## src/rtl/wb_mailbox_if.sv

```systemverilog
// rtl/wb_mailbox_if.sv - Wishbone classic slave bus bundle for the mailbox
interface wb_mailbox_if;
   logic        wbs_stb_i;
   logic        wbs_cyc_i;
   logic        wbs_we_i;
   logic [3:0]  wbs_sel_i;
   logic [31:0] wbs_dat_i;
   logic [31:0] wbs_adr_i;
   logic        wbs_ack_o;
   logic [31:0] wbs_dat_o;

   modport master (
      output wbs_stb_i, wbs_cyc_i, wbs_we_i, wbs_sel_i, wbs_dat_i, wbs_adr_i,
      input  wbs_ack_o, wbs_dat_o
   );

   modport slave (
      input  wbs_stb_i, wbs_cyc_i, wbs_we_i, wbs_sel_i, wbs_dat_i, wbs_adr_i,
      output wbs_ack_o, wbs_dat_o
   );
endinterface

```

## src/rtl/wb_mailbox.sv

```systemverilog
// rtl/wb_mailbox.sv - Wishbone mailbox with host-to-core and core-to-host FIFOs
module wb_mailbox #(
   parameter logic [31:0] BASE_ADDR = 32'h3000_0000,
   parameter int          DEPTH     = 4
) (
   input  logic        wb_clk_i,
   input  logic        rst_n,
   wb_mailbox_if.slave wbs,
   output logic [31:0] mb_data_o,
   output logic        mb_valid_o,
   input  logic        mb_rd_i,
   input  logic [31:0] rsp_data_i,
   input  logic        rsp_wr_i,
   output logic        rsp_full_o,
   output logic        irq_o
);
   localparam int AW = (DEPTH > 1) ? $clog2(DEPTH) : 1;
   localparam int CW = AW + 1;

   logic          r_ack;
   logic          r_we;
   logic [1:0]    r_reg;
   logic [3:0]    r_be;
   logic [31:0]   r_wdat;
   logic          r_ovf;
   logic          r_unf;
   logic          r_irq_en;
   logic          r_irq;

   logic [31:0]   r_h2c_mem [DEPTH];
   logic [AW-1:0] r_h2c_wp;
   logic [AW-1:0] r_h2c_rp;
   logic [CW-1:0] r_h2c_cnt;
   logic [31:0]   r_c2h_mem [DEPTH];
   logic [AW-1:0] r_c2h_wp;
   logic [AW-1:0] r_c2h_rp;
   logic [CW-1:0] r_c2h_cnt;

   logic          w_sel;
   logic          w_h2c_full, w_h2c_empty, w_c2h_full, w_c2h_empty;
   logic          w_h2c_push_req, w_h2c_push, w_h2c_pop, w_ovf_set;
   logic          w_data_rd, w_c2h_push, w_c2h_pop, w_unf_set;
   logic          w_stat_wr, w_ctrl_wr, w_flush;
   logic [31:0]   w_status;
   logic [31:0]   w_rdata;
   logic          w_unused;

   assign w_unused = ^wbs.wbs_adr_i[1:0];

   assign w_sel = wbs.wbs_cyc_i & wbs.wbs_stb_i & ~r_ack &
                  (wbs.wbs_adr_i[31:4] == BASE_ADDR[31:4]);

   assign w_h2c_full  = (r_h2c_cnt == CW'(DEPTH));
   assign w_h2c_empty = (r_h2c_cnt == '0);
   assign w_c2h_full  = (r_c2h_cnt == CW'(DEPTH));
   assign w_c2h_empty = (r_c2h_cnt == '0);

   // The ack cycle is the commit cycle: every side effect keys off r_ack.
   assign w_h2c_push_req = r_ack & r_we & (r_reg == 2'd0) & (r_be == 4'hF);
   assign w_data_rd      = r_ack & ~r_we & (r_reg == 2'd0);
   assign w_stat_wr      = r_ack & r_we & (r_reg == 2'd1) & r_be[0];
   assign w_ctrl_wr      = r_ack & r_we & (r_reg == 2'd2) & r_be[0];
   assign w_flush        = w_ctrl_wr & r_wdat[1];

   assign w_h2c_pop  = mb_rd_i & ~w_h2c_empty;
   assign w_h2c_push = w_h2c_push_req & (~w_h2c_full | w_h2c_pop);
   assign w_ovf_set  = w_h2c_push_req & w_h2c_full & ~w_h2c_pop;
   assign w_c2h_pop  = w_data_rd & ~w_c2h_empty;
   assign w_unf_set  = w_data_rd & w_c2h_empty;
   assign w_c2h_push = rsp_wr_i & (~w_c2h_full | w_c2h_pop);

   always_ff @(posedge wb_clk_i or negedge rst_n) begin
      if (!rst_n) begin
         r_ack  <= 1'b0;
         r_we   <= 1'b0;
         r_reg  <= 2'd0;
         r_be   <= 4'h0;
         r_wdat <= 32'h0;
      end else begin
         r_ack <= w_sel;
         if (w_sel) begin
            r_we   <= wbs.wbs_we_i;
            r_reg  <= wbs.wbs_adr_i[3:2];
            r_be   <= wbs.wbs_sel_i;
            r_wdat <= wbs.wbs_dat_i;
         end
      end
   end

   always_ff @(posedge wb_clk_i or negedge rst_n) begin
      if (!rst_n) begin
         r_ovf    <= 1'b0;
         r_unf    <= 1'b0;
         r_irq_en <= 1'b0;
         r_irq    <= 1'b0;
      end else begin
         if (w_stat_wr && r_wdat[4]) r_ovf <= 1'b0;
         else if (w_ovf_set)         r_ovf <= 1'b1;
         if (w_stat_wr && r_wdat[5]) r_unf <= 1'b0;
         else if (w_unf_set)         r_unf <= 1'b1;
         if (w_ctrl_wr) r_irq_en <= r_wdat[0];
         r_irq <= r_irq_en & ~w_c2h_empty;
      end
   end

   // Flush wins over any concurrent core-side push or pop.
   always_ff @(posedge wb_clk_i or negedge rst_n) begin
      if (!rst_n) begin
         r_h2c_wp  <= '0;
         r_h2c_rp  <= '0;
         r_h2c_cnt <= '0;
         r_c2h_wp  <= '0;
         r_c2h_rp  <= '0;
         r_c2h_cnt <= '0;
      end else if (w_flush) begin
         r_h2c_wp  <= '0;
         r_h2c_rp  <= '0;
         r_h2c_cnt <= '0;
         r_c2h_wp  <= '0;
         r_c2h_rp  <= '0;
         r_c2h_cnt <= '0;
      end else begin
         if (w_h2c_push) r_h2c_wp <= r_h2c_wp + 1'b1;
         if (w_h2c_pop)  r_h2c_rp <= r_h2c_rp + 1'b1;
         case ({w_h2c_push, w_h2c_pop})
            2'b10:   r_h2c_cnt <= r_h2c_cnt + 1'b1;
            2'b01:   r_h2c_cnt <= r_h2c_cnt - 1'b1;
            default: r_h2c_cnt <= r_h2c_cnt;
         endcase
         if (w_c2h_push) r_c2h_wp <= r_c2h_wp + 1'b1;
         if (w_c2h_pop)  r_c2h_rp <= r_c2h_rp + 1'b1;
         case ({w_c2h_push, w_c2h_pop})
            2'b10:   r_c2h_cnt <= r_c2h_cnt + 1'b1;
            2'b01:   r_c2h_cnt <= r_c2h_cnt - 1'b1;
            default: r_c2h_cnt <= r_c2h_cnt;
         endcase
      end
   end

   always_ff @(posedge wb_clk_i) begin
      if (w_h2c_push) r_h2c_mem[r_h2c_wp] <= r_wdat;
      if (w_c2h_push) r_c2h_mem[r_c2h_wp] <= rsp_data_i;
   end

   always_comb begin
      w_status        = 32'h0;
      w_status[0]     = w_h2c_full;
      w_status[1]     = w_h2c_empty;
      w_status[2]     = w_c2h_full;
      w_status[3]     = w_c2h_empty;
      w_status[4]     = r_ovf;
      w_status[5]     = r_unf;
      w_status[12:8]  = 5'(r_h2c_cnt);
      w_status[20:16] = 5'(r_c2h_cnt);
   end

   always_comb begin
      w_rdata = 32'h0;
      case (r_reg)
         2'd0:    w_rdata = w_c2h_empty ? 32'h0 : r_c2h_mem[r_c2h_rp];
         2'd1:    w_rdata = w_status;
         2'd2:    w_rdata = {31'h0, r_irq_en};
         default: w_rdata = 32'h0;
      endcase
   end

   assign wbs.wbs_ack_o = r_ack;
   assign wbs.wbs_dat_o = (r_ack && !r_we) ? w_rdata : 32'h0;

   assign mb_valid_o = ~w_h2c_empty;
   assign mb_data_o  = w_h2c_empty ? 32'h0 : r_h2c_mem[r_h2c_rp];
   assign rsp_full_o = w_c2h_full;
   assign irq_o      = r_irq;
endmodule

```

## src/flat_wrapper.sv

```systemverilog
// flat-port wrapper written by rule: the top's interface ports become plain ports
module wb_mailbox_flat 
#(
   parameter logic [31:0] BASE_ADDR = 32'h3000_0000,
   parameter int          DEPTH     = 4
)
  (wb_clk_i, rst_n, mb_data_o, mb_valid_o, mb_rd_i, rsp_data_i, rsp_wr_i, rsp_full_o, irq_o, wbs_wbs_stb_i, wbs_wbs_cyc_i, wbs_wbs_we_i, wbs_wbs_sel_i, wbs_wbs_dat_i, wbs_wbs_adr_i, wbs_wbs_ack_o, wbs_wbs_dat_o);
  wb_mailbox_if wbs_i ();
  input  logic wb_clk_i;
  input  logic rst_n;
  output logic [31:0] mb_data_o;
  output logic mb_valid_o;
  input  logic mb_rd_i;
  input  logic [31:0] rsp_data_i;
  input  logic rsp_wr_i;
  output logic rsp_full_o;
  output logic irq_o;
  input wire logic [$bits(wbs_i.wbs_stb_i)-1:0] wbs_wbs_stb_i;
  input wire logic [$bits(wbs_i.wbs_cyc_i)-1:0] wbs_wbs_cyc_i;
  input wire logic [$bits(wbs_i.wbs_we_i)-1:0] wbs_wbs_we_i;
  input wire logic [$bits(wbs_i.wbs_sel_i)-1:0] wbs_wbs_sel_i;
  input wire logic [$bits(wbs_i.wbs_dat_i)-1:0] wbs_wbs_dat_i;
  input wire logic [$bits(wbs_i.wbs_adr_i)-1:0] wbs_wbs_adr_i;
  output wire logic [$bits(wbs_i.wbs_ack_o)-1:0] wbs_wbs_ack_o;
  output wire logic [$bits(wbs_i.wbs_dat_o)-1:0] wbs_wbs_dat_o;
  assign wbs_i.wbs_stb_i = wbs_wbs_stb_i;
  assign wbs_i.wbs_cyc_i = wbs_wbs_cyc_i;
  assign wbs_i.wbs_we_i = wbs_wbs_we_i;
  assign wbs_i.wbs_sel_i = wbs_wbs_sel_i;
  assign wbs_i.wbs_dat_i = wbs_wbs_dat_i;
  assign wbs_i.wbs_adr_i = wbs_wbs_adr_i;
  assign wbs_wbs_ack_o = wbs_i.wbs_ack_o;
  assign wbs_wbs_dat_o = wbs_i.wbs_dat_o;
  wb_mailbox #(.BASE_ADDR(BASE_ADDR), .DEPTH(DEPTH)) u_core (.wb_clk_i(wb_clk_i), .rst_n(rst_n), .wbs(wbs_i), .mb_data_o(mb_data_o), .mb_valid_o(mb_valid_o), .mb_rd_i(mb_rd_i), .rsp_data_i(rsp_data_i), .rsp_wr_i(rsp_wr_i), .rsp_full_o(rsp_full_o), .irq_o(irq_o));
endmodule
```

## config.mk

```make
export PLATFORM = asap7
export DESIGN_NAME = wb_mailbox_flat
export DESIGN_NICKNAME = d
export VERILOG_FILES = /design/src/rtl/wb_mailbox_if.sv /design/src/rtl/wb_mailbox.sv /design/src/flat_wrapper.sv
export SDC_FILE = /design/constraint.sdc
export NUM_CORES = 1
export LEC_CHECK = 0
export ABC_AREA = 1
export BUFFER_PORTS_ARGS = -buffer_cell BUFx4_ASAP7_75t_R
export CORE_MARGIN = 1
export CORE_UTILIZATION = 35
export CORNER = TC
export CTS_CLUSTER_SIZE = 24
export DETAILED_ROUTE_END_ITERATION = 12
export HOLD_SLACK_MARGIN = 10.0
export PLACE_DENSITY = 0.63
export SETUP_SLACK_MARGIN = 2.0
export SKIP_CTS_REPAIR_TIMING = 1
export SYNTH_ARGS = -nofsm -noshare
export SYNTH_HDL_FRONTEND = slang
export SYNTH_SLANG_ARGS = --single-unit
```

## constraint.sdc

```tcl
# times in ps, capacitances in fF
create_clock -name wb_clk_i -period 410 [get_ports wb_clk_i]
set_input_delay 20.5 -clock wb_clk_i [delete_from_list [all_inputs] [get_ports wb_clk_i]]
set_output_delay 20.5 -clock wb_clk_i [all_outputs]
set_load 3 [all_outputs]
```

### Yosys cells after proc, flatten, opt, wreduce, memory -nomap -nowiden

Memory sizes are Yosys's and may differ from the RTL's.
Index checks and enable logic that the tools add are counted.
W data, S select, Z words.

* register bits: 58
* bits in writable memories: 256
* bits of input ports: 107
* output and inout port bits: 68
* logic and storage cells: 104
* memories kept: 2

Memories
* u_core.r_c2h_mem: depth 4, width 32, read ports 1, clocked after Yosys merged registers in 0, wr ports 1, line wb_mailbox.sv:34 `logic [31:0] r_c2h_mem [DEPTH];`
* u_core.r_h2c_mem: depth 4, width 32, read ports 1, clocked after Yosys merged registers in 0, wr ports 1, line wb_mailbox.sv:30 `logic [31:0] r_h2c_mem [DEPTH];`

* $add $sub $neg: 8
* equal/unequal tests: 10
* muxes and demuxes: 24
* bitwise logic cells: 30
* reduce and logical (&&, ||, !) cells: 15

Operators with widths (number)
* $mux W32: 3
* $pmux W32 S3: 1
* $eq A28 B26 Y1 const B: 1
* $and A1 B1 Y1: 21
* $mux W2: 8
* $pmux W3 S2: 2
* $reduce_bool A2 Y1: 6
* $add A2 B1 Y2 const B: 4
* $mux W1: 8
* $not A1 Y1: 7
* $add A3 B1 Y3 const B: 2
* $eq A2 B1 Y1 const B: 3
* $eq A2 B2 Y1 const B: 3
* $eq A3 B3 Y1 const B: 2
* $logic_not A3 Y1: 2
* $mux W3: 2
* $reduce_bool A3 Y1: 2
* $sub A3 B1 Y3 const B: 2
* $eq A4 B4 Y1 const B: 1
* $logic_and A1 B1 Y1: 3
* $logic_not A2 Y1: 1
* $or A1 B1 Y1: 2
* $logic_not A1 Y1: 1

### Depth between registers and ports, before layout

Gate-level depths: netlist of run 1.

* word-level depth: 9
* mapped depth: 10
* gate-level depth less buffers: 9

### Worst setup path before layout of run 1

Ideal clock, no wire load.

* path type: register to register
* start: reg u_core.r_h2c_cnt[0]
* end: mem u_core.r_h2c_mem[1][11]
* setup time: 21.2 ps
* arrival: 279.3 ps
* data required time: 388.8 ps
* path slack: 109.6 ps
* stages on the path, launching flop included: 9
* path buffers: 2
* clock period less this slack: 300.4 ps
* cells stage by stage: DFFASRHQNx1 NAND2x2 INVx2 NAND3x1 NAND2x2 OR3x1 BUFx3 BUFx2 AOI21x1

* cells in the longest elaborated chain, start to end: 7
* elaborated cells between the ends (all ways): 9
* classes of those cells: 1 x eq/ne; 2 x mux; 5 x bitwise; 1 x reduce/logical

RTL lines
* from (decl): line wb_mailbox.sv:33 `logic [CW-1:0] r_h2c_cnt;`
* from (signal assigned): line wb_mailbox.sv:126 `2'b10: r_h2c_cnt <= r_h2c_cnt + 1'b1;`
* from (signal assigned): line wb_mailbox.sv:127 `2'b01: r_h2c_cnt <= r_h2c_cnt - 1'b1;`
* from (signal assigned): line wb_mailbox.sv:128 `default: r_h2c_cnt <= r_h2c_cnt;`
* $logic_not A3 Y1: line wb_mailbox.sv:54 `assign w_h2c_empty = (r_h2c_cnt == '0);`
* $not A1 Y1: line wb_mailbox.sv:65 `assign w_h2c_pop = mb_rd_i & ~w_h2c_empty;`
* $and A1 B1 Y1: line wb_mailbox.sv:65
* $or A1 B1 Y1 *: line wb_mailbox.sv:66 `assign w_h2c_push = w_h2c_push_req & (~w_h2c_full | w_h2c_pop);`
* $and A1 B1 Y1 *: line wb_mailbox.sv:66
* $mux W1 *: line wb_mailbox.sv:141 `if (w_h2c_push) r_h2c_mem[r_h2c_wp] <= r_wdat;`
* $mux W1 (implied by the code) *: line wb_mailbox.sv:141
* to (decl): line wb_mailbox.sv:30

Every way passes the cells marked *; elsewhere a longest branch is shown, timed or not.

### Worst setup path after layout of run 1

* start: reg u_core.r_c2h_rp[0]
* end: out wbs_wbs_dat_o[3]

* cells in the longest elaborated chain, start to end: 4

RTL lines
* from (decl): line wb_mailbox.sv:36 `logic [AW-1:0] r_c2h_rp;`
* from (signal assigned): line wb_mailbox.sv:131 `if (w_c2h_pop) r_c2h_rp <= r_c2h_rp + 1'b1;`
* $mem_v2 Z4 W32
* $mux W32: line wb_mailbox.sv:160 `2'd0: w_rdata = w_c2h_empty ? 32'h0 : r_c2h_mem[r_c2h_rp];`
* $pmux W32 S3: line wb_mailbox.sv:159 `case (r_reg)`
* $mux W32: line wb_mailbox.sv:168 `assign wbs.wbs_dat_o = (r_ack && !r_we) ? w_rdata : 32'h0;`
* to (decl): line flat_wrapper.sv:25 `output wire logic [$bits(wbs_i.wbs_dat_o)-1:0] wbs_wbs_dat_o;`

No other way between the ends.

==> results.md, run 1 <==
* Reg clk slew, reported paths at 16 ps
* Most used flip-flop cell after synthesis: DFFHQNx1
* Drt pass-1 iters at 3
* # diodes at 0
* Peak Freq at 2.55 GHz
* DRC viols at 0
* Crit path capture type: output pin
* Sequential fraction of the synthesis area at approximately 45%
* Routed Antenna Nets at 0
* Hold slack at 12.0 ps
* Hold crit path type: input pin to flop
* Syn avg cell area at between 0.1 and 0.15 um^2
* Die width at 26.9 um
* #FFs+latches synth at 314
* Slowest-stage cell, CP: BUFx5
* P per Cell Area at around 10000 nW/um^2
* Final Max Slew Viols at 0
* Worst-margin pin slew at 199 ps
* Tot GR Track Use at 7.70%
* First-pass GRT wire length at 7240 um
* Worst slack at placement at 59.3 ps
* Worst-path fanout max at 66
* CTS Buffer Depth at 3
* Clock skew at 8.16 ps
* Max_slew headroom at between 30% and 40%
* TritonCTS Buffers at 19
* Syn. warnings at 1
* WL/cell at around 2.1 um
* Worst vdd ir at 0.00429 V
* Layout area overhead at 22.5%
* Root Buffer: BUFx8
* DRT Wirelength at 4870 um
* NumNets Final at 2231
* Vias per cell at approximately 7
* DR iter-0 viols at 271
* I/O pins at 175
* Core area at 609 um^2
* Pin count of the biggest net entering global routing at 67
* Hpwl dp at 3020 um
* Arr. time, crit path at 372 ps
* Crit path cell chain: BUFx5 > AO21x1 > AOI21x1 > OA21x2 > AO21x1 > AND2x2 > BUFx4
* Die area at 721 um^2
* Ys async rst share at 18.5%
* CP most frequent cell: AO21x1
* Synth top area cells: DFFHQNx1, AO21x1, DFFASRHQNx1, NOR2x1, OAI21x1
* Cell taking the most area after synthesis: DFFHQNx1
* CP required at 390 ps
* Reg-to-Reg Start: u_core.wbs.wbs_ack_o
* Min-Delay Path Depth at 6
* Grt total ovfl at 0
* Rows at 91
* Num Clock Sinks at 314
* Synthesized area at 216 um^2
* Fin crit share at 95.8%
* RePlAce Congestion at 0.551
* PnR worst setup slack at roughly 17 ps
* FF-to-FF path depth at 8
* Pleak at around 250 nW
* Starting Density at between 30 and 40%
* Commonest non-fill, non-tap cell in the layout: AO21x1
* Post-synth top area share at 34.5%
* CTS tree: built
* Routed vias at about 16k
* Synth Instances at 1650
* CP peak stage delay at 66 ps
* Vias in the first global route at 13.7k
* # setup viols final at 0
* Clock Latency Late Sink at 88 ps
* PortBufs at 172
* Status: complete, no violations
* Max-cap violations at 0
* Chip Height at 26.9 um
* RSZ-0062 raised after global routing: false
* Setup crit start kind: flop
* Ratio of cells with drive above 1 in the final layout at 27.6%
* Min cycle time layout at 393 ps
* R2R Setup Slk at 48 ps
* Min-Delay Startpoint: wbs_wbs_dat_i[4]
* Most frequent cells in the layout: AO21x1, BUFx2, DFFHQNx1, NOR2x1, INVx1
* Yosys cell types at 27
* Worst hold endpoint: u_core.r_wdat[4]
* Crit Reg-Reg Endpoint: u_core.r_h2c_mem[1][20]
* Htree depth at 1
* Crit path kind: flop to output pin
* Biggest regs: u_core.r_c2h_mem: 128 flops, u_core.r_h2c_mem: 128 flops, u_core.r_wdat: 32 flops
* Final hold vios at 0
[stage by stage]
stage | util, % | TNS [ps] | cells | power, mW | cell area (um^2)
after detailed placement | 38.6 | 0 | 1981 | 2.00 | 235
after global routing | 43.5 | 0 | 2318 | 2.81 | 265
after floorplan | - | 0 | 1707 | 1.93 | 219
final | 43.5 | 0 | 2318 | 2.73 | 265
after global placement | 38.6 | 0 | 1981 | 1.99 | 235
after CTS | 39.8 | -37.7 | 2014 | 2.64 | 243
[how the worst max path moves through the flow]
stage	start	to	slack, ps	depth (start not counted)
global placement	u_core.wbs.wbs_ack_o	u_core.r_h2c_mem[1][17]	62	8
floorplan	u_core.r_h2c_cnt[0]	u_core.r_h2c_mem[1][11]	110	8
CTS	u_core.r_c2h_rp[0]	wbs_wbs_dat_o[3]	-15	7
global route	u_core.r_c2h_cnt[0]	wbs_wbs_dat_o[11]	3	7
finish	u_core.r_c2h_rp[0]	wbs_wbs_dat_o[3]	17	7
detailed placement	u_core.wbs.wbs_ack_o	u_core.r_h2c_mem[1][17]	59	8
[metal layers]
| layer | GRT usage, % | wire [um] |
|---|---|---|
| M2 | 17.6 | 1900 |
| M3 | 15.9 | 2430 |
| M4 | 2.16 | 391 |
| M5 | 1.69 | 146 |
| M6 | 0 | 0 |
| M7 | 0 | 0 |
[layout make-up]
type	count	area (um^2)
Fill cell	2943	344
Multi-Input combinational cell	1042	101
Sequential cell	314	96.6
Timing Repair Buffer	510	43.8
Inverter	179	7.89
Clock buffer	29	6.52
Tap cell	182	5.31
Tie cell	58	2.54
Clock inverter	4	0.816
[where the power goes]
| group | switching [mW] | total (mW) | internal [mW] |
|---|---|---|---|
| clock network | 0.325 | 0.654 | 0.329 |
| logic | 0.308 | 0.724 | 0.416 |
| registers | 0.143 | 1.35 | 1.21 |
| total | 0.776 | 2.73 | 1.95 |
[Yosys cell counts (11+ instances only)]
library cell,n
OAI21x1,165
BUFx2,69
BUFx6f,14
OA21x2,24
AOI21x1,127
BUFx3,22
NOR2x1,223
DFFHQNx1,256
DFFASRHQNx1,58
INVx1,177
NAND2x1,82
AO32x1,11
OR4x1,14
AO21x1,350
AND3x1,12
[worst max-delay path, delay by kind of cell, from the launching register on]
family / cells / cell delay (ps)
AO/OA/AOI/OAI: 4 / 97
flip-flops: 1 / 63
buffers and inverters: 2 / 95
AND/OR/NAND/NOR: 1 / 19
[kinds of logic (layout without fill, tap and decap cells)]
| logic type | after synthesis | after routing | synth area share (%) |
|---|---|---|---|
| flip-flops | 314 | 314 | 44.7 |
| AO/OA/AOI/OAI | 678 | 678 | 31.7 |
| AND/OR/NAND/NOR | 364 | 364 | 15.2 |
| buffers and inverters | 293 | 722 | 8.42 |
| other | 1 | 58 | 0.0202 |
No activity file was read; power rests on OpenSTA's default activity.
==> run 2, diff against run 1 <==
- clock period: 410 -> 380 ps (I/O delays scaled with it)
==> results.md, run 2 (synthesis gave the netlist of run 1 again) <==
* Status: complete, no violations
* Starting Density at 35.5% (unchanged)
* Reg clk slew, reported paths at 19 ps (+4 ps)
* Biggest regs: u_core.r_c2h_mem: 128 flops, u_core.r_h2c_mem: 128 flops, u_core.r_wdat: 32 flops
* Net Sw Power at 860 uW (+11%)
* Routed wl M3 at 2440 um (+0.33%)
* Min cycle time layout at 369 ps
* I/O pins at 175 (unchanged)
* Worst-margin pin slew at 208 ps (+9.51 ps)
* Arr. time, crit path at 453 ps (+81 ps)
* Worst-path fanout max at 64 (-3.0%)
* DRC viols at 0 (unchanged)
* Core area at 609 um^2 (unchanged)
* Rows at 91 (unchanged)
* RePlAce Congestion at 0.550 (-0.16%)
* NumNets Final at 2261 (+1.3%)
* M4 wire len at 368 um (-5.9%)
* Vias per cell at 6.75 (-0.70%)
* Fin crit share at between 90% and 100%
* Drt pass-1 iters at 4 (+1)
* Chip Height at 26.9 um (unchanged)
* # setup viols final at 0 (unchanged)
* Pleak at 260 nW (+3.8%)
* Commonest non-fill, non-tap cell in the layout: AO21x1
* Routed vias at 15.9k (+0.67%)
* Tot GR Track Use at 7.61% (-0.094 points)
* Vias in the first global route at 13.7k (-0.18%)
* P per Cell Area at 11300 nW/um^2 (+10%)
* Total power at 3.05 mW (+12%)
* RSZ-0062 raised after global routing: true
* Die area at 721 um^2 (unchanged)
* Pin count of the biggest net entering global routing at 67 (unchanged)
* DR iter-0 viols at 222 (-18%)
* TritonCTS Buffers at 20 (+1)
* PnR worst setup slack at 10.6 ps (-6.62 ps)
* Root Buffer: BUFx8
* PortBufs at 172 (unchanged)
* Htree depth at 1 (unchanged)
* Final Max Slew Viols at 0 (unchanged)
* Clock Power Share at 26.0% (+2.0 points)
* Layout area overhead at 24.7%
* Max_slew headroom at 34.9% (-3.0 points)
* Combinational Power Share at 26.4% (-0.2 points)
* Max-cap violations at 0 (unchanged)
* Final hold vios at 0 (unchanged)
* CTS Buffer Depth at 3 (unchanged)
* Worst vdd ir at 0.00530 V (+24%)
* Hold crit path type: input pin to flop
* Setup crit start kind: flop
* Hpwl dp at 2990 um (-1.1%)
* Peak Freq at approximately 2.7 GHz
* CP required at 464 ps (+74 ps)
* DRT Wirelength at 4870 um (unchanged)
* WL/cell at 2.07 um (-1.4%)
* Clock Latency Late Sink at 93 ps (+5 ps)
* Crit path kind: flop to flop
* Pint at 2.19 mW (+12%)
* Ratio of cells with drive above 1 in the final layout at 28.9% (+1.3 points)
* Clock skew at 11.4 ps (+3.19 ps)
* Routed Antenna Nets at 0 (unchanged)
* Crit path capture type: flop
* Num Clock Sinks at 314 (unchanged)
* # diodes at 0 (unchanged)
* Flop pwr share at 47.6% (-1.9 points)
* Grt total ovfl at 0 (unchanged)
* Worst slack at placement at 38.4 ps (-20.9 ps)
* Switching Fraction at 28.2% (-0.28 points)
* WL M2 at 1910 um (+0.74%)
* CTS tree: built
* Die width at 26.9 um (unchanged)
* First-pass GRT wire length at 7160 um (-1.1%)
* Most frequent cells in the layout: AO21x1, BUFx2, DFFHQNx1, NOR2x1, BUFx4
==> run 2: cell count changes in the layout (fill, tap and decap cells not counted), sizes merged <==
cell,change
BUF,+30
INV,+2
==> run 2: final timing paths <==
path,start,to,slack [ps],cells past startpoint
setup / recovery,u_core.r_c2h_cnt[0],u_core.r_c2h_mem[2][28],11,9
hold / removal,rsp_data_i[16],u_core.r_c2h_mem[3][16],12,5
setup reg to reg,u_core.r_c2h_cnt[0],u_core.r_c2h_mem[2][28],11,9
hold reg to reg,u_core.r_wdat[6],u_core.r_h2c_mem[2][6],51,1
max in group asynchronous,rst_n,u_core.r_wdat[6],311,6
min in group asynchronous,rst_n,u_core.r_wdat[29],20,6
==> run 2: cell type report <==
class / count / area, um^2
Inverter: 179 / 7.98
Clock buffer: 30 / 7.64
Clock inverter: 6 / 1.06
Fill cell: 2962 / 339
Sequential cell: 314 / 96.6
Tap cell: 182 / 5.31
Multi-Input combinational cell: 1042 / 102
Tie cell: 58 / 2.54
Timing Repair Buffer: 539 / 46.9
==> run 2: worst max-delay path, cell delays in order, from the launching register on <==
cell and delay (ps):
DFFASRHQNx1 75, NAND2x2 27, BUFx3 26, NOR2x2 13, AOI21x1 33, AND3x1 36, BUFx10 34, NOR2x1 26
AO21x1 27, BUFx2 20
==> run 2: stage by stage <==
stage	instance area, um^2	utilization (%)	hold slack [ps]	cells	setup TNS, ps
finish	270	44.3	11.9	2350	0
global route	270	44.3	8.70	2350	0
CTS	244	40.1	-53.0	2014	-860
detailed placement	235	38.6	49.1	1978	0
global placement	235	38.6	49.1	1978	0
floorplan	219	-	-2.16	1707	0
==> run 2: power by group through the flow <==
| stage | clock network (mW) | registers, mW | logic, mW |
|---|---|---|---|
| after global placement | 0 | 1.48 | 0.660 |
| after global routing | 0.828 | 1.46 | 0.845 |
| after detailed placement | 0 | 1.49 | 0.668 |
| after floorplan | 0 | 1.47 | 0.616 |
| after CTS | 0.800 | 1.46 | 0.672 |
| final | 0.794 | 1.45 | 0.805 |
==> run 2: layer usage <==
metal	part of all wire [%]	track usage, %
M7	0	0
M6	0	0
M5	3.0	1.71
M4	7.6	1.91
M3	50	15.6
M2	39	17.7
==> run 3, diff against run 2 <==
- CORE_MARGIN: 1 -> 2.5
- REMOVE_ABC_BUFFERS: unset -> 1
==> results.md, run 3 (synthesis gave the netlist of run 1 again) <==
* Core area at 609 um^2 (unchanged)
* Layout area overhead at 24.0%
* Pleak at 259 nW (-0.48%)
* Die area at 891 um^2 (+24%)
* NumNets Final at 2244 (-0.75%)
* Crit path cell chain: NAND2x2 > BUFx3 > NOR2x2 > AOI21x1 > NAND2x2 > NOR2x1 > BUFx6f > NOR2x1 > AO21x1
* Pint at 2.17 mW (-1.2%)
* Grt total ovfl at 0 (unchanged)
* Crit path capture type: flop
* Worst slack at placement at 34.6 ps (-3.77 ps)
* TritonCTS Buffers at 19 (-5.0%)
* Min cycle time layout at 379 ps (+9.32 ps)
* Setup crit start kind: flop
* Combinational Power Share at 25.4% (-1.0 points)
* I/O pins at 175 (unchanged)
* Slowest-stage cell, CP: DFFASRHQNx1
* Max_slew headroom at 45.5% (+11 points)
* Biggest regs: u_core.r_c2h_mem: 128 flops, u_core.r_h2c_mem: 128 flops, u_core.r_wdat: 32 flops
* P per Cell Area at 11200 nW/um^2 (-1.1%)
* Crit path kind: flop to flop
* Arr. time, crit path at 460 ps (+7 ps)
* Final Core Density at 44.0% (-0.25 points)
* Worst vdd ir at 0.00504 V (-5.0%)
* Vias in the first global route at 13.4k (-1.9%)
* Final Max Slew Viols at 0 (unchanged)
* PortBufs at 172 (unchanged)
* Vias per cell at 6.81 (+0.89%)
* Routed Antenna Nets at 0 (unchanged)
* Most frequent cells in the layout: AO21x1, BUFx2, DFFHQNx1, NOR2x1, BUFx4
* Max-cap violations at 0 (unchanged)
* CP peak stage delay at 84 ps (+9 ps)
* DRT Wirelength at 5100 um (+4.9%)
* Fin crit share at 99.7% (+2.5 points)
* Commonest non-fill, non-tap cell in the layout: AO21x1
* Worst-path fanout max at 65 (+1.6%)
* RePlAce Congestion at 0.528 (-4.0%)
* Reg clk slew, reported paths at 18 ps (about the same)
* Num Clock Sinks at 314 (unchanged)
* First-pass GRT wire length at 7390 um (+3.1%)
* Drt pass-1 iters at 4 (unchanged)
* Worst-margin pin slew at 174 ps (-34.0 ps)
* Die width at 29.9 um (+11%)
* CP required at 461 ps (-3 ps)
* Pin count of the biggest net entering global routing at 67 (unchanged)
* Clock skew at 11.1 ps (-0.265 ps)
* RSZ-0062 raised after global routing: true
* CTS Buffer Depth at 3 (unchanged)
* # diodes at 0 (unchanged)
* # setup viols final at 0 (unchanged)
* Flop pwr share at 48.4% (+0.8 points)
* Htree depth at 1 (unchanged)
* Hold crit path type: input pin to flop
* PnR worst setup slack at 1.28 ps (-9.32 ps)
* Rows at 91 (unchanged)
* Tot GR Track Use at 6.35% (-1.3 points)
* Routed vias at 15.9k (+0.12%)
* Peak Freq at 2.64 GHz (-2.5%)
* Root Buffer: BUFx8
* Switching Fraction at 27.9% (-0.33 points)
* Hpwl dp at 3190 um (+6.8%)
* WL/cell at 2.19 um (+5.7%)
* DR iter-0 viols at 247 (+11%)
* Clock Power Share at 26.2% (+0.2 points)
* Final hold vios at 0 (unchanged)
* DRC viols at 0 (unchanged)
* Net Sw Power at 836 uW (-2.8%)
* Chip Height at 29.9 um (+11%)
* Status: complete, no violations
* CTS tree: built
* Ratio of cells with drive above 1 in the final layout at 28.2% (-0.64 points)
* Clock Latency Late Sink at 91 ps (-2 ps)
* Starting Density at 35.5% (unchanged)
==> run 3: per-layer routing <==
metal	track usage, %	wire (um)	vias to the layer above
M1	-	-	6342
M2	14.3	1940	8653
M3	12.4	2480	779
M4	2.53	495	114
M5	1.77	187	0
M6	0	0	0
M7	0	0	-
==> run 3: stage by stage <==
step	hold slack [ps]	std cells	cell area (um^2)	total power [mW]	TNS, ps
6_report	13.7	2332	268	3.00	0
5_1_grt	10.6	2332	268	3.09	-24.7
4_1_cts	-52.9	2011	243	2.92	-437
3_5_place_dp	49.4	1977	235	2.15	0
3_3_place_gp	49.3	1977	235	2.14	0
2_1_floorplan	-2.16	1593	208	2.05	-44483
==> run 3: worst paths after layout <==
path,startpoint,end,slack [ps],cells after the start
max in group asynchronous,rst_n,u_core.r_c2h_rp[1],308,6
worst min register to register,u_core.r_h2c_mem[3][3],u_core.r_h2c_mem[3][3],52,1
worst max-delay path,u_core.r_c2h_cnt[0],u_core.r_c2h_mem[3][22],1,9
worst max register to register,u_core.r_c2h_cnt[0],u_core.r_c2h_mem[3][22],1,9
min in group asynchronous,rst_n,u_core.r_wdat[10],18,6
worst min-delay path,rsp_data_i[29],u_core.r_c2h_mem[0][29],14,5
==> run 3: layout make-up <==
cell class / count / area [um^2]
Inverter: 179 / 7.95
Clock inverter: 4 / 0.612
Timing Repair Buffer: 523 / 45.8
Fill cell: 2970 / 341
Tap cell: 182 / 5.31
Tie cell: 58 / 2.54
Clock buffer: 30 / 7.73
Multi-Input combinational cell: 1042 / 102
Sequential cell: 314 / 96.6
==> run 3: power by group through the flow <==
stage | clock network, mW | registers, mW | logic [mW]
after floorplan | 0 | 1.47 | 0.581
after global placement | 0 | 1.48 | 0.659
after detailed placement | 0 | 1.48 | 0.668
after CTS | 0.797 | 1.46 | 0.672
after global routing | 0.824 | 1.46 | 0.802
final | 0.786 | 1.45 | 0.762
==> run 3: critical path, delay by kind of cell (launching register included) <==
family          cells  cell delay, ps
buf+inv             2              66
simple gates        5             110
flops               1              84
compound gates      2              61
